The PDK used here is ASAP7 with modified .lib files: the timing, capacitance and power values were changed, while the .lef, .gds and wire RC files are unchanged. All results below are for the modified .lib, and differ from what the original PDK gives.

===== src/rtl/sentinel_pkg.sv =====
// Shared types and status codes for the multi-symbol sentinel lock.
package sentinel_pkg;

  typedef enum logic [1:0] {
    ST_LOCKED   = 2'd0,
    ST_VERIFIED = 2'd1,
    ST_LOCKOUT  = 2'd2
  } state_t;

  localparam logic [7:0] STATUS_LOCKED   = 8'h3F;
  localparam logic [7:0] STATUS_VERIFIED = 8'hC1;
  localparam logic [7:0] STATUS_LOCKOUT  = 8'hEE;

  function automatic logic [7:0] status_of(state_t s);
    case (s)
      ST_VERIFIED: status_of = STATUS_VERIFIED;
      ST_LOCKOUT:  status_of = STATUS_LOCKOUT;
      default:     status_of = STATUS_LOCKED;
    endcase
  endfunction

endpackage


===== src/rtl/sentinel_lockout_timer.sv =====
// Loadable down-counter that times the lockout window; expired means count is zero.
module sentinel_lockout_timer #(
  parameter int LOCKOUT_CYCLES = 16
) (
  input  logic clk,
  input  logic rst_n,
  input  logic load,
  input  logic en,
  output logic expired
);

  localparam int TW = (LOCKOUT_CYCLES > 1) ? $clog2(LOCKOUT_CYCLES) : 1;

  logic [TW-1:0] count_q;

  always_ff @(posedge clk or negedge rst_n) begin
    if (!rst_n) begin
      count_q <= '0;
    end else if (load) begin
      count_q <= TW'(LOCKOUT_CYCLES - 1);
    end else if (en && (count_q != '0)) begin
      count_q <= count_q - TW'(1);
    end
  end

  assign expired = (count_q == '0);

endmodule


===== src/rtl/sentinel_seq_lock.sv =====
// Multi-symbol sequence lock: LOCKED -> VERIFIED on the full key in order,
// LOCKED -> LOCKOUT after MAX_FAILS consecutive mismatches.
module sentinel_seq_lock
  import sentinel_pkg::*;
#(
  parameter int KEY_WIDTH      = 8,
  parameter int KEY_LEN        = 4,
  parameter logic [KEY_LEN*KEY_WIDTH-1:0] KEY = 32'h5AA53CB6,
  parameter int MAX_FAILS      = 3,
  parameter int LOCKOUT_CYCLES = 16
) (
  input  logic                             clk,
  input  logic                             rst_n,
  input  logic                             ena,
  input  logic                             in_valid,
  input  logic [KEY_WIDTH-1:0]             in_data,
  input  logic                             relock,
  output logic [7:0]                       status_out,
  output logic                             verified,
  output logic                             lockout,
  output logic [$clog2(KEY_LEN+1)-1:0]     progress,
  output logic [$clog2(MAX_FAILS+1)-1:0]   fail_count
);

  localparam int PW = $clog2(KEY_LEN + 1);
  localparam int FW = $clog2(MAX_FAILS + 1);

  // Handshake: in_valid has no ready; with ena high every in_valid symbol is
  // consumed on that edge, and with ena low it is dropped entirely.
  state_t          state_q, state_d;
  logic [PW-1:0]   progress_q, progress_d;
  logic [FW-1:0]   fail_q, fail_d;
  logic [FW-1:0]   fail_inc;
  logic [KEY_WIDTH-1:0] key_sym;
  logic            timer_load;
  logic            timer_en;
  logic            timer_expired;

  always_comb begin
    key_sym = '0;
    for (int i = 0; i < KEY_LEN; i++) begin
      if (progress_q == PW'(i)) key_sym = KEY[i*KEY_WIDTH +: KEY_WIDTH];
    end
  end

  assign fail_inc = fail_q + FW'(1);

  always_comb begin
    state_d    = state_q;
    progress_d = progress_q;
    fail_d     = fail_q;
    timer_load = 1'b0;
    if (ena) begin
      case (state_q)
        ST_LOCKED: begin
          if (relock) begin
            progress_d = '0;
          end else if (in_valid) begin
            if (in_data == key_sym) begin
              if (progress_q == PW'(KEY_LEN - 1)) begin
                state_d    = ST_VERIFIED;
                progress_d = '0;
                fail_d     = '0;
              end else begin
                progress_d = progress_q + PW'(1);
              end
            end else begin
              // A mismatch is discarded, not retried as the first symbol.
              progress_d = '0;
              if (fail_inc == FW'(MAX_FAILS)) begin
                state_d    = ST_LOCKOUT;
                fail_d     = '0;
                timer_load = 1'b1;
              end else begin
                fail_d = fail_inc;
              end
            end
          end
        end
        ST_VERIFIED: begin
          if (relock) state_d = ST_LOCKED;
        end
        ST_LOCKOUT: begin
          if (timer_expired) state_d = ST_LOCKED;
        end
        default: begin
          state_d    = ST_LOCKED;
          progress_d = '0;
        end
      endcase
    end
  end

  always_ff @(posedge clk or negedge rst_n) begin
    if (!rst_n) begin
      state_q    <= ST_LOCKED;
      progress_q <= '0;
      fail_q     <= '0;
    end else begin
      state_q    <= state_d;
      progress_q <= progress_d;
      fail_q     <= fail_d;
    end
  end

  assign timer_en = ena && (state_q == ST_LOCKOUT);

  sentinel_lockout_timer #(
    .LOCKOUT_CYCLES(LOCKOUT_CYCLES)
  ) u_timer (
    .clk    (clk),
    .rst_n  (rst_n),
    .load   (timer_load),
    .en     (timer_en),
    .expired(timer_expired)
  );

  assign status_out = status_of(state_q);
  assign verified   = (state_q == ST_VERIFIED);
  assign lockout    = (state_q == ST_LOCKOUT);
  assign progress   = progress_q;
  assign fail_count = fail_q;

endmodule


===== config.mk =====
export PLATFORM = asap7
export DESIGN_NAME = sentinel_seq_lock
export DESIGN_NICKNAME = d
export VERILOG_FILES = /design/src/rtl/sentinel_pkg.sv /design/src/rtl/sentinel_lockout_timer.sv /design/src/rtl/sentinel_seq_lock.sv
export SDC_FILE = /design/constraint.sdc
export NUM_CORES = 1
export LEC_CHECK = 0
export ABC_AREA = 1
export BC_NLDM_LIB_FILES = /design/modified/asap7sc7p5t_AO_RVT_FF_nldm_211120.lib /design/modified/asap7sc7p5t_INVBUF_RVT_FF_nldm_220122.lib /design/modified/asap7sc7p5t_OA_RVT_FF_nldm_211120.lib /design/modified/asap7sc7p5t_SIMPLE_RVT_FF_nldm_211120.lib /design/modified/asap7sc7p5t_SEQ_RVT_FF_nldm_220123.lib
export BUFFER_PORTS_ARGS = -buffer_cell BUFx2_ASAP7_75t_R
export CELL_PAD_IN_SITES_DETAIL_PLACEMENT = 1
export CELL_PAD_IN_SITES_GLOBAL_PLACEMENT = 1
export CORE_ASPECT_RATIO = 1.4
export CORE_MARGIN = 1
export CORE_UTILIZATION = 40
export CORNER = BC
export CTS_BUF_LIST = BUFx8_ASAP7_75t_R
export DETAILED_ROUTE_END_ITERATION = 10
export PLACE_DENSITY = 0.78
export SLEW_MARGIN = 0
export SYNTH_ARGS = -nofsm -noshare
export SYNTH_HDL_FRONTEND = slang
export SYNTH_HIERARCHICAL = 1
export SYNTH_MINIMUM_KEEP_SIZE = 0
export SYNTH_SLANG_ARGS = --single-unit

===== constraint.sdc =====
# times in ps, capacitances in fF
create_clock -name clk -period 260 [get_ports clk]
set_input_delay 26 -clock clk [delete_from_list [all_inputs] [get_ports clk]]
set_output_delay 26 -clock clk [all_outputs]
set_load 5 [all_outputs]

===== asap7_excerpts/config.mk =====
# Excerpt of asap7/config.mk
# A value set with ?= is a default, which the design's own settings replace.
export DONT_USE_CELLS          = *x1p*_ASAP7* *xp*_ASAP7*
export DONT_USE_CELLS          += SDF* ICG*
export MIN_ROUTING_LAYER       ?= M2
export MIN_CLK_ROUTING_LAYER   ?= M4
export MAX_ROUTING_LAYER       ?= M7

===== asap7_excerpts/tech.lef =====
# Excerpt of asap7/lef/asap7_tech_1x_201209.lef
LAYER M2
  TYPE ROUTING ;
  DIRECTION HORIZONTAL ;
  WIDTH 0.018 ;
  PITCH 0.045 0.036 ;
END M2
LAYER M3
  TYPE ROUTING ;
  DIRECTION VERTICAL ;
  PITCH 0.036 ;
  WIDTH 0.018 ;
END M3
LAYER M4
  TYPE ROUTING ;
  DIRECTION HORIZONTAL ;
  PITCH 0.048 ;
  WIDTH 0.024 ;
END M4
LAYER M5
  TYPE ROUTING ;
  DIRECTION VERTICAL ;
  PITCH 0.048 ;
  WIDTH 0.024 ;
END M5
LAYER M6
  TYPE ROUTING ;
  DIRECTION HORIZONTAL ;
  PITCH 0.064 ;
  WIDTH 0.032 ;
END M6
LAYER M7
  TYPE ROUTING ;
  DIRECTION VERTICAL ;
  PITCH 0.064 ;
  WIDTH 0.032 ;
  TYPE ROUTING ;
  DIRECTION VERTICAL ;
END M7
# Excerpt of asap7/lef/asap7sc7p5t_28_R_1x_220121a.lef
SITE asap7sc7p5t
  CLASS CORE ;
  SIZE 0.054 BY 0.270 ;
END asap7sc7p5t

===== asap7_excerpts/setRC.tcl =====
# Excerpt of asap7/setRC.tcl
# kohm/um and fF/um, for estimates until the routed wires are extracted.
set_layer_rc -layer M2 -resistance 4.62311E-02 -capacitance 1.84542E-01
set_layer_rc -layer M3 -resistance 3.63251E-02 -capacitance 1.53955E-01
set_layer_rc -layer M4 -resistance 2.03083E-02 -capacitance 1.89434E-01
set_layer_rc -layer M5 -resistance 1.93005E-02 -capacitance 1.71593E-01
set_layer_rc -layer M6 -resistance 1.18619E-02 -capacitance 1.76146E-01
set_layer_rc -layer M7 -resistance 1.25311E-02 -capacitance 1.47030E-01
set_wire_rc -signal -resistance 3.23151E-02 -capacitance 1.73323E-01
set_wire_rc -clock -resistance 5.13971E-02 -capacitance 1.44549E-01

===== asap7_excerpts/modified/cells.lib =====
/* Modified .lib (not the original ASAP7 values) */
/* An excerpt, not the whole library; the values are the modified ones that the flow read. Cells:
   for some kinds of gate, the type with the most instances after synthesis (run 1). Some cells of
   the worst setup path after synthesis (run 1) are included. Some of that path's arcs have their
   delay table, with only the index points near the path's slews and loads. Where several tables fit
   an arc's edges, the slowest sets its delay; tables that set no delay on this path are left out.
   The other tables are samples, cut to their first index points. Units and nominal conditions, the
   same in each file, are given once. Everything else is left out. */
/* /design/modified/asap7sc7p5t_AO_RVT_FF_nldm_211120.lib (modified) */
library (asap7sc7p5t_AO_RVT_FF_nldm_211120) {
  delay_model : table_lookup;
  capacitive_load_unit (1,ff);
  leakage_power_unit : "1pW";
  time_unit : "1ps";
  voltage_unit : "1V";
  nom_voltage : 0.77;
  lu_table_template (delay_template_7x7_x1) {
    variable_1 : input_net_transition;
    variable_2 : total_output_net_capacitance;
  }
  cell (AOI21x1_ASAP7_75t_R) {
    area : 0.11664;
    leakage_power () {
      value : 63.0182;
    }
    pin (Y) {
      direction : output;
      function : "(!A1 * !B) + (!A2 * !B)";
      timing () {
        related_pin : "A1";
        timing_sense : negative_unate;
        timing_type : combinational;
        cell_rise (delay_template_7x7_x1) {
          index_1 ("5, 10");
          index_2 ("0.36, 0.72");
          values ( \
            "5.7891, 6.79424", \
            "6.7011, 7.81851" \
          );
        }
      }
    }
    pin (A1) {
      direction : input;
      capacitance : 1.61173;
    }
    pin (A2) {
      direction : input;
      capacitance : 1.4167;
    }
    pin (B) {
      direction : input;
      capacitance : 1.61411;
    }
  }
}
/* /design/modified/asap7sc7p5t_INVBUF_RVT_FF_nldm_220122.lib (modified) */
library (asap7sc7p5t_INVBUF_RVT_FF_nldm_211120) {
  lu_table_template (delay_template_7x7_x1) {
    variable_1 : input_net_transition;
    variable_2 : total_output_net_capacitance;
  }
  cell (BUFx12f_ASAP7_75t_R) {
    area : 0.26244;
    pin (Y) {
      direction : output;
      function : "A";
      timing () {
        related_pin : "A";
        timing_sense : positive_unate;
        timing_type : combinational;
        cell_rise (delay_template_7x7_x1) {
          index_1 ("20, 40");
          index_2 ("11.52, 23.04");
          values ( \
            "17.8316, 21.0895", \
            "21.3072, 24.6201" \
          );
        }
      }
    }
    pin (A) {
      direction : input;
      capacitance : 2.39361;
    }
  }
  cell (BUFx2_ASAP7_75t_R) {
    area : 0.0729;
    leakage_power () {
      value : 40.8799;
    }
    pin (Y) {
      direction : output;
      function : "A";
    }
    pin (A) {
      direction : input;
      capacitance : 0.530879;
    }
  }
  cell (INVx1_ASAP7_75t_R) {
    area : 0.04374;
    leakage_power () {
      value : 14.025;
    }
    pin (Y) {
      direction : output;
      function : "!A";
    }
    pin (A) {
      direction : input;
      capacitance : 0.642693;
    }
  }
  cell (INVx2_ASAP7_75t_R) {
    area : 0.05832;
    pin (Y) {
      direction : output;
      function : "!A";
      timing () {
        related_pin : "A";
        timing_sense : negative_unate;
        timing_type : combinational;
        cell_rise (delay_template_7x7_x1) {
          index_1 ("20, 40, 80");
          index_2 ("1.44, 2.88");
          values ( \
            "10.4063, 14.1913", \
            "13.8323, 18.8384", \
            "18.5755, 25.4069" \
          );
        }
      }
    }
    pin (A) {
      direction : input;
      capacitance : 1.24122;
    }
  }
}
/* /design/modified/asap7sc7p5t_OA_RVT_FF_nldm_211120.lib (modified) */
library (asap7sc7p5t_OA_RVT_FF_nldm_211120) {
  lu_table_template (delay_template_7x7_x1) {
    variable_1 : input_net_transition;
    variable_2 : total_output_net_capacitance;
  }
  power_lut_template (power_template_7x7_x1) {
    variable_1 : input_transition_time;
    variable_2 : total_output_net_capacitance;
  }
  cell (OAI21x1_ASAP7_75t_R) {
    area : 0.11664;
    leakage_power () {
      value : 83.3329;
    }
    pin (Y) {
      direction : output;
      function : "(!A1 * !A2) + (!B)";
      timing () {
        related_pin : "B";
        timing_sense : negative_unate;
        timing_type : combinational;
        when : "(!A1 * A2)";
        cell_rise (delay_template_7x7_x1) {
          index_1 ("5, 10, 20");
          index_2 ("0.72, 1.44, 2.88");
          values ( \
            "4.01862, 4.93429, 6.74", \
            "5.13562, 6.29897, 8.22534", \
            "6.6832, 8.26555, 10.7824" \
          );
        }
      }
      internal_power () {
        related_pin : "B";
        when : "(!A1 * A2)";
        rise_power (power_template_7x7_x1) {
          index_1 ("5, 10, 20");
          index_2 ("0.72, 1.44");
          values ( \
            "0.573864, 0.58496", \
            "0.56057, 0.567265", \
            "0.560728, 0.56581" \
          );
        }
      }
    }
    pin (A1) {
      direction : input;
      capacitance : 1.59858;
    }
    pin (A2) {
      direction : input;
      capacitance : 1.39181;
    }
    pin (B) {
      direction : input;
      capacitance : 1.77877;
    }
  }
}
/* /design/modified/asap7sc7p5t_SIMPLE_RVT_FF_nldm_211120.lib (modified) */
library (asap7sc7p5t_SIMPLE_RVT_FF_nldm_250407) {
  lu_table_template (delay_template_7x7) {
    variable_1 : input_net_transition;
    variable_2 : total_output_net_capacitance;
  }
  power_lut_template (power_template_7x7) {
    variable_1 : input_transition_time;
    variable_2 : total_output_net_capacitance;
  }
  cell (AND2x2_ASAP7_75t_R) {
    area : 0.08748;
    cell_leakage_power : 49.3503;
    leakage_power () {
      value : 49.3503;
    }
    pin (Y) {
      direction : output;
      function : "(A * B)";
      timing () {
        related_pin : "A";
        timing_sense : positive_unate;
        timing_type : combinational;
        cell_rise (delay_template_7x7) {
          index_1 ("5, 10");
          index_2 ("1.44, 2.88, 5.76");
          values ( \
            "17.2986, 20.2606, 25.3701", \
            "18.4532, 21.4124, 26.5152" \
          );
        }
      }
    }
    pin (A) {
      direction : input;
      capacitance : 0.627735;
    }
    pin (B) {
      direction : input;
      capacitance : 0.640482;
    }
  }
  cell (NAND2x1_ASAP7_75t_R) {
    area : 0.08748;
    cell_leakage_power : 37.9719;
    leakage_power () {
      value : 37.9719;
    }
    pin (Y) {
      direction : output;
      function : "(!A) + (!B)";
      internal_power () {
        related_pin : "B";
        rise_power (power_template_7x7) {
          index_1 ("5, 10");
          index_2 ("0.72, 1.44, 2.88");
          values ( \
            "0.414387, 0.453059, 0.488443", \
            "0.377946, 0.411498, 0.450523" \
          );
        }
      }
    }
    pin (A) {
      direction : input;
      capacitance : 1.14372;
    }
    pin (B) {
      direction : input;
      capacitance : 1.14538;
    }
  }
  cell (NAND2x2_ASAP7_75t_R) {
    area : 0.1458;
    pin (Y) {
      direction : output;
      function : "(!A) + (!B)";
      timing () {
        related_pin : "A";
        timing_sense : negative_unate;
        timing_type : combinational;
        cell_rise (delay_template_7x7) {
          index_1 ("10, 20, 40");
          index_2 ("1.44, 2.88");
          values ( \
            "8.69422, 10.582", \
            "11.3694, 13.6291", \
            "15.231, 18.137" \
          );
        }
      }
    }
    pin (A) {
      direction : input;
      capacitance : 2.22504;
    }
    pin (B) {
      direction : input;
      capacitance : 2.35507;
    }
  }
  cell (NOR2x2_ASAP7_75t_R) {
    area : 0.1458;
    cell_leakage_power : 62.3888;
    leakage_power () {
      value : 62.3888;
    }
    pin (Y) {
      direction : output;
      function : "(!A * !B)";
      timing () {
        related_pin : "A";
        timing_sense : negative_unate;
        timing_type : combinational;
        cell_fall (delay_template_7x7) {
          index_1 ("5, 10, 20");
          index_2 ("1.44, 2.88, 5.76");
          values ( \
            "8.04186, 10.1292, 14.1457", \
            "9.79813, 11.9068, 15.9466", \
            "12.4301, 15.1032, 19.59" \
          );
        }
      }
    }
    pin (A) {
      direction : input;
      capacitance : 1.93965;
    }
    pin (B) {
      direction : input;
      capacitance : 2.04845;
    }
  }
  cell (OR4x1_ASAP7_75t_R) {
    area : 0.10206;
    cell_leakage_power : 53.2663;
    leakage_power () {
      value : 53.2663;
    }
    pin (Y) {
      direction : output;
      function : "(A) + (B) + (C) + (D)";
      timing () {
        related_pin : "A";
        timing_sense : positive_unate;
        timing_type : combinational;
        cell_fall (delay_template_7x7) {
          index_1 ("10, 20");
          index_2 ("1.44, 2.88");
          values ( \
            "27.1656, 32.1462", \
            "30.0177, 34.9933" \
          );
        }
      }
    }
    pin (A) {
      direction : input;
      capacitance : 0.650361;
    }
    pin (B) {
      direction : input;
      capacitance : 0.607509;
    }
    pin (C) {
      direction : input;
      capacitance : 0.606211;
    }
    pin (D) {
      direction : input;
      capacitance : 0.624139;
    }
  }
  cell (TIEHIx1_ASAP7_75t_R) {
    area : 0.04374;
    cell_leakage_power : 0.657283;
    leakage_power () {
      value : 0.657283;
    }
    pin (H) {
      direction : output;
      function : "1";
    }
  }
}
/* /design/modified/asap7sc7p5t_SEQ_RVT_FF_nldm_220123.lib (modified) */
library (asap7sc7p5t_SEQ_RVT_FF_nldm_220123) {
  lu_table_template (delay_template_7x7) {
    variable_1 : input_net_transition;
    variable_2 : total_output_net_capacitance;
  }
  power_lut_template (passive_power_template_7x1) {
    variable_1 : input_transition_time;
  }
  cell (DFFASRHQNx1_ASAP7_75t_R) {
    area : 0.37908;
    leakage_power () {
      value : 125.843;
    }
    pin (QN) {
      direction : output;
      function : "IQN";
      timing () {
        related_pin : "CLK";
        timing_sense : non_unate;
        timing_type : rising_edge;
        cell_rise (delay_template_7x7) {
          index_1 ("5, 10, 20");
          index_2 ("1.44, 2.88, 5.76");
          values ( \
            "50.9995, 58.3448, 70.5391", \
            "52.9213, 60.2701, 72.4618", \
            "56.3336, 63.6818, 75.8773" \
          );
        }
      }
    }
    pin (CLK) {
      direction : input;
      capacitance : 0.608814;
      internal_power () {
        when : "(!D * !RESETN * !SETN * !QN)";
        rise_power (passive_power_template_7x1) {
          index_1 ("5, 10");
          values ( \
            "0.478335, 0.471414" \
          );
        }
      }
    }
    pin (D) {
      direction : input;
      capacitance : 0.754349;
    }
    pin (RESETN) {
      direction : input;
      capacitance : 0.97152;
    }
    pin (SETN) {
      direction : input;
      capacitance : 1.409;
    }
    ff (IQN,IQNN) {
      clear : "!SETN";
      clocked_on : "CLK";
      next_state : "!D";
      preset : "!RESETN";
    }
  }
}

# results with the modified .lib
* Yosys cells after proc, flatten, opt, wreduce, memory -nomap -nowiden
Index checks and enable logic that the tools add are counted.
** Word-level totals
- Flip-flop bits (word level) :: 11
- Input port bits :: 13
- Output and inout port bits :: 15
- Word-level logic and storage cells :: 64
** Cells by class
- $add $sub $neg :: 3
- Eq/ne operators :: 15
- Mux-type cells :: 29
- Bitwise operators :: 2
- Reductions and logical operators :: 11
** Operator list (number)
- $mux 8 :: 4
- $mux 2 :: 10
- $pmux 8 s2 :: 1
- $mux 3 :: 4
- $ne 3x3->1 const B :: 3
- $eq 8x8->1 :: 1
- $mux 4 :: 2
- $reduce_and 7->1 :: 1
- $eq 3x2->1 const B :: 2
- $mux 1 :: 6
- $ne 2x2->1 const B :: 3
- $pmux 2 s3 :: 1
- $pmux 3 s2 :: 1
- $reduce_and 5->1 :: 1
- $eq 2x2->1 const B :: 2
- $logic_not 4->1 :: 1
- $ne 2x1->1 const B :: 2
- $reduce_bool 4->1 :: 1
- $sub 4x1->4 const B :: 1
- $add 3x1->3 const B :: 1
- $eq 3x1->1 const B :: 1
- $logic_not 3->1 :: 1
- $reduce_and 3->1 :: 1
- $add 2x1->2 const B :: 1
- other kinds (6) :: 8

* Logic depth before layout (Yosys ltp)
Gate-level depths: netlist (run 1).
- Word-level depth :: 12
- Depth in mapped cells :: 13
- Depth with buffers taken out :: 12

* Cells and area by module
The synthesis (run 1) kept the hierarchy.
** Modules (own cells, without submodules)
- sentinel_seq_lock :: times used 1, cells each 111, area each 13.472 um^2, seq. area each 2.654 um^2
- sentinel_lockout_timer :: times used 1, cells each 28, area each 4.068 um^2, seq. area each 1.516 um^2

* Least setup slack after synthesis (run 1)
No wires, ideal clock.
- Path type :: reg-to-reg
- From :: register progress_q[0], in the netlist progress[0]
- To :: register u_timer.count_q[0]
- Library setup time :: 18.9 ps
- Arrival time :: 244.5 ps
- Data required time :: 241.1 ps
- Path slack :: -3.4 ps
- Cell stages (with the launch flop) :: 14
- Buffers on the path :: 1
- Clock period less this slack :: 263.4 ps
- Path through :: DFFASRHQNx1 BUFx12f INVx11 OAI21x1 NAND2x1 NAND2x2 NOR2x2 NAND2x2 NOR2x2 OR4x1 INVx2 INVx1 OA21x2 OAI21x1
** Between the ends
- Longest elaborated chain between the ends :: 12
- Elaborated cells on any way between the ends :: 16
- Those cells by class :: 4 x eq/ne; 10 x mux; 2 x reduce/logical
** Ends and longest elaborated chain
- start: declaration :: RTL line sentinel_seq_lock.sv:31 : logic [PW-1:0] progress_q, progress_d;
- start signal: assignment :: RTL line sentinel_seq_lock.sv:101 : progress_q <= progress_d;
- $logic_not 3->1 :: RTL line sentinel_seq_lock.sv:42 : if (progress_q == PW'(i)) key_sym = KEY[i*KEY_WIDTH +: KEY_WIDTH];
- $mux 8 (3 in series) :: RTL line sentinel_seq_lock.sv:42
- $mux 8 (*) :: RTL line sentinel_seq_lock.sv:42
- $eq 8x8->1 (*) :: RTL line sentinel_seq_lock.sv:59 : if (in_data == key_sym) begin
- $mux 1 (*) :: RTL line sentinel_seq_lock.sv:59
- $mux 1 (*) :: RTL line sentinel_seq_lock.sv:58 : end else if (in_valid) begin
- $mux 1 (*) :: RTL line sentinel_seq_lock.sv:56 : if (relock) begin
- $mux 1 (*) :: RTL line sentinel_seq_lock.sv:54 : case (state_q)
- $mux 1 (*) :: RTL line sentinel_seq_lock.sv:53 : if (ena) begin
- named net timer_load :: RTL line sentinel_seq_lock.sv:35 : logic timer_load;
- $mux 4 or $reduce_bool 2->1 (tied branches)
- end signal: assignment :: RTL line sentinel_lockout_timer.sv:20 : count_q <= TW'(LOCKOUT_CYCLES - 1);
- end signal: assignment :: RTL line sentinel_lockout_timer.sv:22 : count_q <= count_q - TW'(1);
- end: declaration :: RTL line sentinel_lockout_timer.sv:14 : logic [TW-1:0] count_q;
Mark *: on every way through the listed nets, which the timed path passes. The rest lies on a longest branch.
A chain may end at the register's enable or synchronous reset.

* Worst setup path in the final report (run 1)
- From :: register progress_q[0], in the netlist progress[0]
- To :: register u_timer.count_q[2]
The elaborated chain is that of the path after synthesis.

* The excerpt's cells in the synthesized netlist (run 1)
** Instances and area
- NAND2x1 :: number 23, area 2.012 um^2
- INVx1 :: number 19, area 0.831 um^2
- DFFASRHQNx1 :: number 11, area 4.170 um^2
- OAI21x1 :: number 11, area 1.283 um^2
- NOR2x2 :: number 8, area 1.166 um^2
- NAND2x2 :: number 5, area 0.729 um^2
- INVx2 :: number 5, area 0.292 um^2
- AND2x2 :: number 4, area 0.350 um^2
- BUFx2 :: number 4, area 0.292 um^2
- BUFx12f :: number 3, area 0.787 um^2
- AOI21x1 :: number 3, area 0.350 um^2
- TIEHIx1 :: number 2, area 0.087 um^2
- OR4x1 :: number 1, area 0.102 um^2
- types not in the excerpt (15) :: number 40, area 5.088 um^2
- all cells :: number 139, area 17.540 um^2

* Slew, load and delay along the worst setup path after synthesis (run 1)
No wires, ideal clock.
** Launch
- Path type :: reg-to-reg
- Launch clock arrival :: 0.0 ps
** Arcs
- DFFASRHQNx1 :: timing arc CLK->QN, edges rise->rise, input transition 0.0 ps, output load 2.39 fF, cell delay 53.9 ps, arrival at the output 53.9 ps
- BUFx12f :: timing arc A->Y, edges rise->rise, input transition 30.7 ps, output load 17.97 fF, cell delay 21.5 ps, arrival at the output 75.5 ps
- INVx11 :: timing arc A->Y, edges rise->fall, input transition 14.9 ps, output load 9.84 fF, cell delay 9.7 ps, arrival at the output 85.2 ps
- OAI21x1 :: timing arc A2->Y, edges fall->rise, input transition 11.5 ps, output load 2.38 fF, cell delay 12.0 ps, arrival at the output 97.2 ps
- NAND2x1 :: timing arc B->Y, edges rise->fall, input transition 17.8 ps, output load 2.16 fF, cell delay 10.6 ps, arrival at the output 107.7 ps
- NAND2x2 :: timing arc A->Y, edges fall->rise, input transition 14.0 ps, output load 1.88 fF, cell delay 10.4 ps, arrival at the output 118.1 ps
- NOR2x2 :: timing arc A->Y, edges rise->fall, input transition 11.5 ps, output load 2.36 fF, cell delay 11.6 ps, arrival at the output 129.7 ps
- NAND2x2 :: timing arc B->Y, edges fall->rise, input transition 13.0 ps, output load 6.80 fF, cell delay 15.3 ps, arrival at the output 145.0 ps
- NOR2x2 :: timing arc B->Y, edges rise->fall, input transition 24.4 ps, output load 3.27 fF, cell delay 14.9 ps, arrival at the output 159.9 ps
- OR4x1 :: timing arc A->Y, edges fall->fall, input transition 19.8 ps, output load 2.35 fF, cell delay 33.1 ps, arrival at the output 193.1 ps
- INVx2 :: timing arc A->Y, edges fall->rise, input transition 20.0 ps, output load 2.26 fF, cell delay 12.6 ps, arrival at the output 205.6 ps
- INVx1 :: timing arc A->Y, edges rise->fall, input transition 14.9 ps, output load 3.34 fF, cell delay 17.5 ps, arrival at the output 223.2 ps
- OA21x2 :: timing arc B->Y, edges fall->fall, input transition 24.2 ps, output load 1.78 fF, cell delay 16.6 ps, arrival at the output 239.8 ps
- OAI21x1 :: timing arc B->Y, edges fall->rise, input transition 8.0 ps, output load 0.75 fF, cell delay 4.7 ps, arrival at the output 244.5 ps
** At the end point
- Arrival time :: 244.5 ps
- Data required time :: 241.1 ps
- Path slack :: -3.4 ps

# results with the modified .lib
==> impl_results.md, run 1 <==
* Status: finished, final reports clean
* Initial DRC Count at 9
* First-pass GRT wire length at 577 um
* Total power at 0.477 mW
* Largest net degree at the start of global routing at 12
* Starting Density at 41.7%
* Buffers on Ports at 27
* Final #Nets at 198
* Share of cells above drive strength 1 at 45.1%
* Final hold vios at 0
* Die area at 74.7 um^2
* Max Clock Freq at 3.96 GHz
* Crit. End Element: register
* CP required at 276 ps
* Final WL at 336 um
* Top-Level Pins at 28
* Hold slack at 2.63 ps
* Leak at 7.89 nW
* H-tree levels at 1
* Most common cell after layout, fill and taps aside: BUFx2
* HPWL after DPL at 301 um
* Dpl ws at 2.16 ps
* Worst hold path class: in2async
* Final instance area at 22.3 um^2
* Tmin final at 253 ps
* Rows at 28
* Die X at 7.60 um
* Worst skew pair latency at 33 ps
* Most frequent cells in the layout: 28 x BUFx2, 22 x NAND2x1, 19 x INVx1
* Pre-antenna DRT Iters at 3
* Final setup vio count at 0
* Critical path arrival at 268 ps
* FF+latch count, synth at 11
* CTS sink count at 11
* Area delta synth->final at 26.9%
* Maxcap violations at 0
* Cell Area, Placed at 21.1 um^2
* CTS root buffer: BUFx8
* CTS tree: done
* Num CTS Buffers at 3
* Final Cycle Share at 97.1%
* Clock Path Buffers at 2
* Average cell area after synthesis at 0.126 um^2
* Syn Std Cell Area at 17.5 um^2
* Setup WS post-layout at 7.46 ps
* Ant diodes at 0
* Largest fanout on the critical path at 7
* Maximum vdd drop at 5.99 mV
* Total grt overflow at 0
* Power Density at 21400 mW/mm^2
* Routed vias at 1192
* Core ar. at 42.0 um^2
* Least-Margin Pin Slew at 65.4 ps
* Routed len/inst at 1.40 um
* Rel. slew slack at 79.6%
* Die Ht at 9.83 um
* Post-synth ARST share at 100%
* Vias in the first global route at 1309
* Post-Syn Instances at 139
* CP startpoint kind: register
* Core Util, Final at 52.9%
* Synth warn at 33
* Clock skew at 0.909 ps
* Post-synth top flop: DFFASRHQNx1
* Routed Antenna Nets at 0
* Vias/cell at 4.97
* Library cells used by synthesis at 28
* Slew Limit Fails at 0
* Placer Congestion at 0.528
* WS Path Type: reg2reg
* Total track usage at 5.95%
* Seq/Total Area, Yosys at 23.8%
* Reg clk slew, reported paths at 9 ps
* DRC at 0
final cells by class:
cell class,instances,area (um^2)
Sequential cell,11,4.17
Inverter,28,1.62
Tap cell,56,1.63
Timing Repair Buffer,41,3.41
Multi-Input combinational cell,89,10.4
Clock buffer,3,0.525
Tie cell,11,0.481
Clock inverter,1,0.0437
Fill cell,338,19.8
per-stage QoR:
stage / instances / TNS (ps)
2_1_floorplan: 148 / 0
3_3_place_gp: 231 / 0
3_5_place_dp: 231 / 0
4_1_cts: 236 / 0
5_1_grt: 240 / -2.34
6_report: 240 / 0
flip-flops by register name, indices dropped and copies added, names as in the netlist:
signal and cells:
u_timer/count_q 4, state_q 2, fail_count 2, progress 3
per-layer routing:
layer / up-vias / track usage, % / wire [um]
M7: - / 0 / 0
M6: 0 / 0 / 0
M5: 0 / 1.75 / 10
M4: 11 / 2.14 / 23
M3: 42 / 13.7 / 185
M2: 636 / 11.1 / 116
M1: 503 / - / -
cells in the mapped netlist (all sizes together) (2+ instances only):
library cell  count  share of area, %
AND2              4               2.0
AND3              2               1.0
AO21              3               1.6
AOI21             3               2.0
BUF               9               7.8
DFFASRHQN        11                24
INV              28               9.1
NAND2            28                16
NAND3            11                11
NOR2             15                10
OA21              5               2.9
OA211             3               2.0
OAI21            11               7.3
TIEHI             2              0.50
cell families after synthesis:
family | synth area share (%)
simple gates | 42.4
flops | 23.8
buf+inv | 16.9
compound gates | 16.5
other cells | 0.499
worst paths after layout:
path                                from                 end  slack, ps  depth (start not counted)
min reg2reg                fail_count[0]       fail_count[0]         63                          2
min in group clk                  relock          state_q[0]         29                          5
max reg2reg                  progress[0]  u_timer/count_q[2]          7                         13
max                          progress[0]  u_timer/count_q[2]          7                         13
min                                rst_n       fail_count[0]          3                          2
max in group asynchronous          rst_n  u_timer/count_q[1]        245                          2
report_power, final:
group	switching, mW	total, mW	internal, mW
clock	0.0261	0.0943	0.0682
sequential	0.0269	0.141	0.114
combinational	0.138	0.242	0.104
total	0.191	0.477	0.287
repair_timing:
| action | CTS | global route |
|---|---|---|
| endpoints found under the hold margin | 11 | 0 |
| setup endpoints to repair | 0 | 2 |
| setup buffers | 0 | 4 |
| hold buffers | 1 | 0 |
| resized for setup | 0 | 2 |
critical path, stage by stage (launching register included):
cell         delay, ps
DFFASRHQNx1         55
BUFx6f              23
INVx11              10
OAI21x1             13
NAND2x1             11
NAND2x2             11
NOR2x2              12
NAND2x2             10
NOR2x2               9
OR4x1               33
INVx2               13
BUFx3               15
AOI21x1              6
NAND2x1             10
Power figures use the tool's default switching activity.
==> run 2, diff against run 1 <==
--- a/config.mk
+++ b/config.mk
@@ -16,6 +16,7 @@
 export CORNER = BC
 export CTS_BUF_LIST = BUFx8_ASAP7_75t_R
 export DETAILED_ROUTE_END_ITERATION = 10
+export GPL_TIMING_DRIVEN = 0
 export PLACE_DENSITY = 0.78
 export SLEW_MARGIN = 0
 export SYNTH_ARGS = -nofsm -noshare
# results with the modified .lib
==> run 2 against run 1 <==
Effect of this change:
- critical path type unchanged
- combinational power rose by 6%
- register-to-register slack barely moved
- maximum frequency rose by 0.27%
- clock power rose by 3.1%
- via count rose by 4.9%
- utilization rose by 2.1 points
- clock skew rose by 0.37 ps
- clock-buffer cell count did not move
- largest cell class unchanged
- final cell count rose by 2.5%
==> impl_results.md, run 2 (synthesis gave the netlist of run 1 again) <==
* Routed vias at 1251 (was 1192)
* CTS root buffer: BUFx8 (unchanged)
* Psw at 0.193 mW (was 0.191 mW)
* Pre-antenna DRT Iters at 2 (was 3)
* M2 WL at 106 um (was 116 um)
* Maximum vdd drop at 4.50 mV (was 5.99 mV)
* Starting Density at 41.7% (unchanged)
* Routed len/inst at 1.37 um (was 1.40 um)
* Setup WS post-layout at 8.14 ps (was 7.46 ps)
* Final #Nets at 204 (was 198)
* Rel. slew slack at 82.7% (was 79.6%)
* Clock skew at 1.28 ps (was 0.909 ps)
* Max Clock Freq at 3.97 GHz (was 3.96 GHz)
* Clock Path Buffers at 2 (unchanged)
* Reg2Reg Capture Point: u_timer/count_q[0] (was u_timer/count_q[2])
* Worst hold path class: in2async (unchanged)
* Buffers on Ports at 27 (unchanged)
* CTS sink count at 11 (unchanged)
* Worst skew pair latency at 33 ps (about the same)
* Dpl ws at -13.3 ps (was 2.16 ps)
* Power Density at 21200 mW/mm^2 (was 21400 mW/mm^2)
* Top-Level Pins at 28 (unchanged)
* Net Sw Frac at 39.3% (was 39.9%)
* Routed M3 length at 187 um (was 185 um)
* Tmin final at 252 ps (was 253 ps)
* Clk pwr share at 19.8% (about the same)
* Setup TNS Final at 0 ps (unchanged)
* Share of cells above drive strength 1 at 46.8% (was 45.1%)
* Routed Antenna Nets at 0 (unchanged)
* Worst flop-to-flop path startpoint: state_q[0] (was progress[0])
* Largest register FFs at 4 (unchanged)
* Slowest stage delay, CP at 71 ps (was 55 ps)
* Fillcell total at 330 (was 338)
* CP startpoint kind: register (unchanged)
* First-pass GRT wire length at 573 um (was 577 um)
* Buf/Inv on CP at 3 (was 4)
* Slew Limit Fails at 0 (unchanged)
* Comb pwr share at 52.4% (was 50.7%)
* HPWL after DPL at 291 um (was 301 um)
* Largest Register: u_timer/count_q (unchanged)
* Crit. End Element: register (unchanged)
* M4 wire length at 33 um (was 23 um)
* Die X at 7.60 um (unchanged)
* Core ar. at 42.0 um^2 (unchanged)
* Hold slack at 2.59 ps (was 2.63 ps)
* Most frequent cells in the layout: 32 x BUFx2, 23 x NAND2x1, 18 x INVx1 (was 28 x BUFx2, 22 x NAND2x1, 19 x INVx1)
* Worst R2R Path Depth at 9 (was 13)
* Critical path arrival at 268 ps (about the same)
* Die area at 74.7 um^2 (unchanged)
* Maxcap violations at 0 (unchanged)
* Total power at 0.491 mW (was 0.477 mW)
* Die Ht at 9.83 um (unchanged)
* CTS tree: done (unchanged)
* Vias in the first global route at 1346 (was 1309)
* DRC at 0 (unchanged)
* Initial DRC Count at 4 (was 9)
* Internal cell power at 0.298 mW (was 0.287 mW)
* Unrepaired setup endpoints after global routing: false
* Least-Margin Pin Slew at 55.4 ps (was 65.4 ps)
* Rows at 28 (unchanged)
* Ant diodes at 0 (unchanged)
* Num CTS Buffers at 3 (unchanged)
* H-tree levels at 1 (unchanged)
* Status: finished, final reports clean (unchanged)
* Largest fanout on the critical path at 4 (was 7)
* Final Cycle Share at 96.9% (was 97.1%)
* Cell family with most CP delay: simple AND/OR/NAND/NOR gates (unchanged)
* Placer Congestion at 0.524 (was 0.528)
* Cell Area, Placed at 21.5 um^2 (was 21.1 um^2)
* Leak at 8.66 nW (was 7.89 nW)
* Final hold vios at 0 (unchanged)
* CP required at 277 ps (was 276 ps)
* WS Path Type: reg2reg (unchanged)
* Most frequent CP cell: INVx2
* Placed Cells at 231 (unchanged)
* Largest net degree at the start of global routing at 12 (unchanged)
* Final instance area at 23.2 um^2 (was 22.3 um^2)
* Final WL at 338 um (was 336 um)
* Final setup vio count at 0 (unchanged)
* Final Non-Filler Cells at 246 (was 240)
* Reg clk slew, reported paths at 9 ps (about the same)
* Sequential Power Share at 27.8% (was 29.6%)
* Total grt overflow at 0 (unchanged)
* Area delta synth->final at 32.0% (was 26.9%)
* R2r setup slk at 8 ps (was 7 ps)
* Vias/cell at 5.09 (was 4.97)
* Crit-path slowest cell: DFFASRHQNx1 (unchanged)
* Core Util, Final at 55.1% (was 52.9%)
* Most common cell after layout, fill and taps aside: BUFx2 (unchanged)
* Critical path, cell by cell: NAND2x1 > NOR2x1 > AND3x1 > INVx1 > OR4x1 > INVx2 > INVx2 > OA21x2 > OAI21x1 (was BUFx6f > INVx11 > OAI21x1 > NAND2x1 > NAND2x2 > NOR2x2 > NAND2x2 > NOR2x2 > OR4x1 > INVx2 > BUFx3 > AOI21x1 > NAND2x1)
* Total track usage at 5.82% (was 5.95%)
run 2: cell count changes in the layout (fill, tap and decap cells not counted):
cell     before  now
BUFx3         9    8
NAND2x2       6    5
BUFx12f       0    1
BUFx12        0    2
INVx1        19   18
BUFx2        28   32
NAND2x1      22   23
INVx2         5    6
run 2: layout make-up:
| class | count | area [um^2] | share of cell area [%] |
|---|---|---|---|
| Buffer | 9 | 1.31 | 5.67 |
| Clock buffer | 3 | 0.525 | 2.27 |
| Clock inverter | 1 | 0.0729 | 0.315 |
| Inverter | 28 | 1.60 | 6.93 |
| Multi-Input combinational cell | 89 | 10.3 | 44.6 |
| Sequential cell | 11 | 4.17 | 18.0 |
| Tap cell | 56 | 1.63 | 7.05 |
| Tie cell | 11 | 0.481 | 2.08 |
| Timing Repair Buffer | 38 | 3.03 | 13.1 |
run 2: worst max-delay path by stage:
stage | startpoint | to | slack, ps | cells after the start
2_1_floorplan | progress[0] | u_timer/count_q[0] | 2 | 13
3_3_place_gp | progress[2] | u_timer/count_q[0] | -10 | 12
3_5_place_dp | progress[2] | u_timer/count_q[0] | -13 | 12
4_1_cts | progress[0] | u_timer/count_q[0] | 2 | 12
5_1_grt | state_q[0] | u_timer/count_q[0] | 0.3 | 9
6_report | state_q[0] | u_timer/count_q[0] | 8 | 9
run 2: timing repair:
action | CTS | global route
setup buffers | 8 | 2
resized for setup | 2 | 0
pin swaps | 3 | 2
setup endpoints to repair | 3 | 3
hold buffers | 1 | 0
endpoints found under the hold margin | 11 | 0
run 2: worst register-to-register path, stage by stage, from the launching register on:
cell and delay, ps:
DFFASRHQNx1 71, NAND2x1 18, NOR2x1 21, AND3x1 26, INVx1 17, OR4x1 37
INVx2 13, INVx2 12, OA21x2 15, OAI21x1 5
run 2: layer usage:
metal / global-route usage, % / vias to the layer above / share of wire (%)
M1: - / 515 / -
M4: 2.91 / 14 / 9.8
M2: 9.90 / 671 / 31
M5: 1.69 / 0 / 3.0
M6: 0 / 0 / 0
M3: 13.5 / 51 / 55
M7: 0 / - / 0
run 2: power groups by stage:
stage / Combinational (mW) / Clock (mW) / Sequential, mW
detailed placement: 0.255 / 0 / 0.139
floorplan: 0.215 / 0 / 0.137
CTS: 0.259 / 0.0982 / 0.137
finish: 0.257 / 0.0972 / 0.137
global placement: 0.251 / 0 / 0.137
global route: 0.266 / 0.101 / 0.138
==> run 3, diff against run 2 <==
--- a/config.mk
+++ b/config.mk
@@ -12,12 +12,11 @@
 export CELL_PAD_IN_SITES_GLOBAL_PLACEMENT = 1
 export CORE_ASPECT_RATIO = 1.4
 export CORE_MARGIN = 1
-export CORE_UTILIZATION = 40
+export CORE_UTILIZATION = 39
 export CORNER = BC
-export CTS_BUF_LIST = BUFx8_ASAP7_75t_R
 export DETAILED_ROUTE_END_ITERATION = 10
 export GPL_TIMING_DRIVEN = 0
-export PLACE_DENSITY = 0.78
+export PLACE_DENSITY = 0.77
 export SLEW_MARGIN = 0
 export SYNTH_ARGS = -nofsm -noshare
 export SYNTH_HDL_FRONTEND = slang
# results with the modified .lib
==> run 3 against run 2 <==
Effect of this change:
- cell area increased by 0.50%
- clock power decreased by 45%
- maximum frequency decreased by 0.56%
- critical endpoint unchanged
==> impl_results.md, run 3 (synthesis gave the netlist of run 1 again) <==
* Status: finished, final reports clean (unchanged)
* M4 wire length at 27 um (was 33 um)
* Worst hold path class: in2async (unchanged)
* Most frequent cells in the layout: 35 x BUFx2, 23 x NAND2x1, 18 x INVx1, 13 x BUFx3 (was 32 x BUFx2, 23 x NAND2x1, 18 x INVx1)
* Largest Register: u_timer/count_q (unchanged)
* Least-Margin Pin Slew at 55.3 ps (was 55.4 ps)
* Largest fanout on the critical path at 4 (unchanged)
* Area delta synth->final at 32.7% (was 32.0%)
* Maxcap violations at 0 (unchanged)
* Layer with the highest usage: M3 (unchanged)
* Final hold vios at 0 (unchanged)
* CP required at 274 ps (was 277 ps)
* Maximum vdd drop at 5.32 mV (was 4.50 mV)
* CTS root buffer: BUFx2 (was BUFx8)
* Leak at 8.81 nW (was 8.66 nW)
* Total track usage at 5.74% (was 5.82%)
* Total grt overflow at 0 (unchanged)
* Fillcell total at 339 (was 330)
* Top-Level Pins at 28 (unchanged)
* Clock Path Buffers at 2 (unchanged)
* Buffers on Ports at 27 (unchanged)
* Core ar. at 44.0 um^2 (was 42.0 um^2)
* Worst skew pair latency at 31 ps (was 33 ps)
* Tmin final at 253 ps (was 252 ps)
* Vias/cell at 4.91 (was 5.09)
* M2 WL at 111 um (was 106 um)
* Final WL at 334 um (was 338 um)
* Final Cycle Share at 97.4% (was 96.9%)
* Share of cells above drive strength 1 at 47.9% (was 46.8%)
* Routed M3 length at 184 um (was 187 um)
* Largest net degree at the start of global routing at 12 (unchanged)
* Cell Area, Placed at 21.6 um^2 (was 21.5 um^2)
* DRC at 0 (unchanged)
* Core Util, Final at 52.9% (was 55.1%)
* Critical path arrival at 268 ps (about the same)
* Total power at 0.447 mW (was 0.491 mW)
* Die Ht at 9.93 um (was 9.83 um)
* Final instance area at 23.3 um^2 (was 23.2 um^2)
* Die area at 76.2 um^2 (was 74.7 um^2)
* Ant diodes at 0 (unchanged)
* HPWL after DPL at 286 um (was 291 um)
* Final #Nets at 208 (was 204)
* Crit. End Element: register (unchanged)
* Initial DRC Count at 11 (was 4)
* Largest register FFs at 4 (unchanged)
* WS Path Type: reg2reg (unchanged)
* Starting Density at 39.9% (was 41.7%)
* Power Density at 19200 mW/mm^2 (was 21200 mW/mm^2)
* Clock skew at 2.43 ps (was 1.28 ps)
* Slew Limit Fails at 0 (unchanged)
* Vias in the first global route at 1333 (was 1346)
* Routed vias at 1238 (was 1251)
* M3 Use GR at 13.2% (was 13.5%)
* Final Non-Filler Cells at 252 (was 246)
* Hold slack at 1.49 ps (was 2.59 ps)
* Rows at 29 (was 28)
* Pre-antenna DRT Iters at 2 (unchanged)
* Setup WS post-layout at 6.71 ps (was 8.14 ps)
* Routed Antenna Nets at 0 (unchanged)
* FF/Latch Area at 4.17 um^2 (unchanged)
* Placed Cells at 233 (was 231)
* Reg clk slew, reported paths at 18 ps (was 9 ps)
* Routed len/inst at 1.33 um (was 1.37 um)
* CTS sink count at 11 (unchanged)
* Max Clock Freq at 3.95 GHz (was 3.97 GHz)
* Dpl ws at -14.6 ps (was -13.3 ps)
* Die X at 7.67 um (was 7.60 um)
* Most common cell after layout, fill and taps aside: BUFx2 (unchanged)
* Placer Congestion at 0.526 (was 0.524)
* Num CTS Buffers at 3 (unchanged)
* Setup TNS Final at 0 ps (unchanged)
* H-tree levels at 1 (unchanged)
* Rel. slew slack at 82.7% (about the same)
* CTS tree: done (unchanged)
* Final setup vio count at 0 (unchanged)
* M4 Use GR at 2.62% (was 2.91%)
* GR Layer Usage M2 at 10.4% (was 9.90%)
* Unrepaired setup endpoints after global routing: false (unchanged)
* CP startpoint kind: register (unchanged)
* First-pass GRT wire length at 575 um (was 573 um)
* Multi-input logic area at 10.3 um^2 (unchanged)
==> run 3: cell count changes in the layout (fill, tap and decap cells not counted), sizes merged <==
cell  change
INV       -1
BUF       +5
==> run 3: path summary, 6_finish.rpt <==
path	from	to	slack (ps)	cells past startpoint
max	state_q[0]	u_timer/count_q[0]	7	9
min	rst_n	fail_count[0]	1	2
max reg2reg	state_q[0]	u_timer/count_q[0]	7	9
min reg2reg	fail_count[0]	fail_count[0]	62	2
max in group asynchronous	rst_n	u_timer/count_q[0]	245	2
min in group clk	relock	state_q[1]	28	5
==> run 3: worst max-delay path, stage by stage (launching register included) <==
cell         delay (ps)
DFFASRHQNx1          75
NAND2x1              18
NOR2x1               20
AND3x1               25
INVx1                17
OR4x1                36
INVx2                12
INVx2                12
OA21x2               15
OAI21x1               5
==> run 3: power by group <==
group	switching [mW]	total (mW)	internal, mW
Combinational	0.143	0.258	0.115
Clock	0.0241	0.0535	0.0293
Sequential	0.0228	0.136	0.113
Total	0.190	0.447	0.258
==> run 3: layout make-up <==
type	instances	share of cell area (%)
buffer	9	5.64
clock buffer	4	1.32
inverter	28	6.89
multi-input combinational	89	44.4
sequential	11	17.9
tap	58	7.27
tie	11	2.07
timing repair buffer	42	14.5
==> run 3: layer usage <==
layer	part of all wire (%)	up-vias
M1	-	523
M2	33	659
M3	55	44
M4	8.1	12
M5	3.0	0
M6	0	0
M7	0	-
==> run 3: repair_timing <==
item                       in CTS  in global routing
hold buffers                    1                  0
hold endpoints to repair       11                  0
pin swaps                       3                  3
gates resized for setup         2                  0
setup buffers                  10                  4
setup endpoints to repair       4                  4
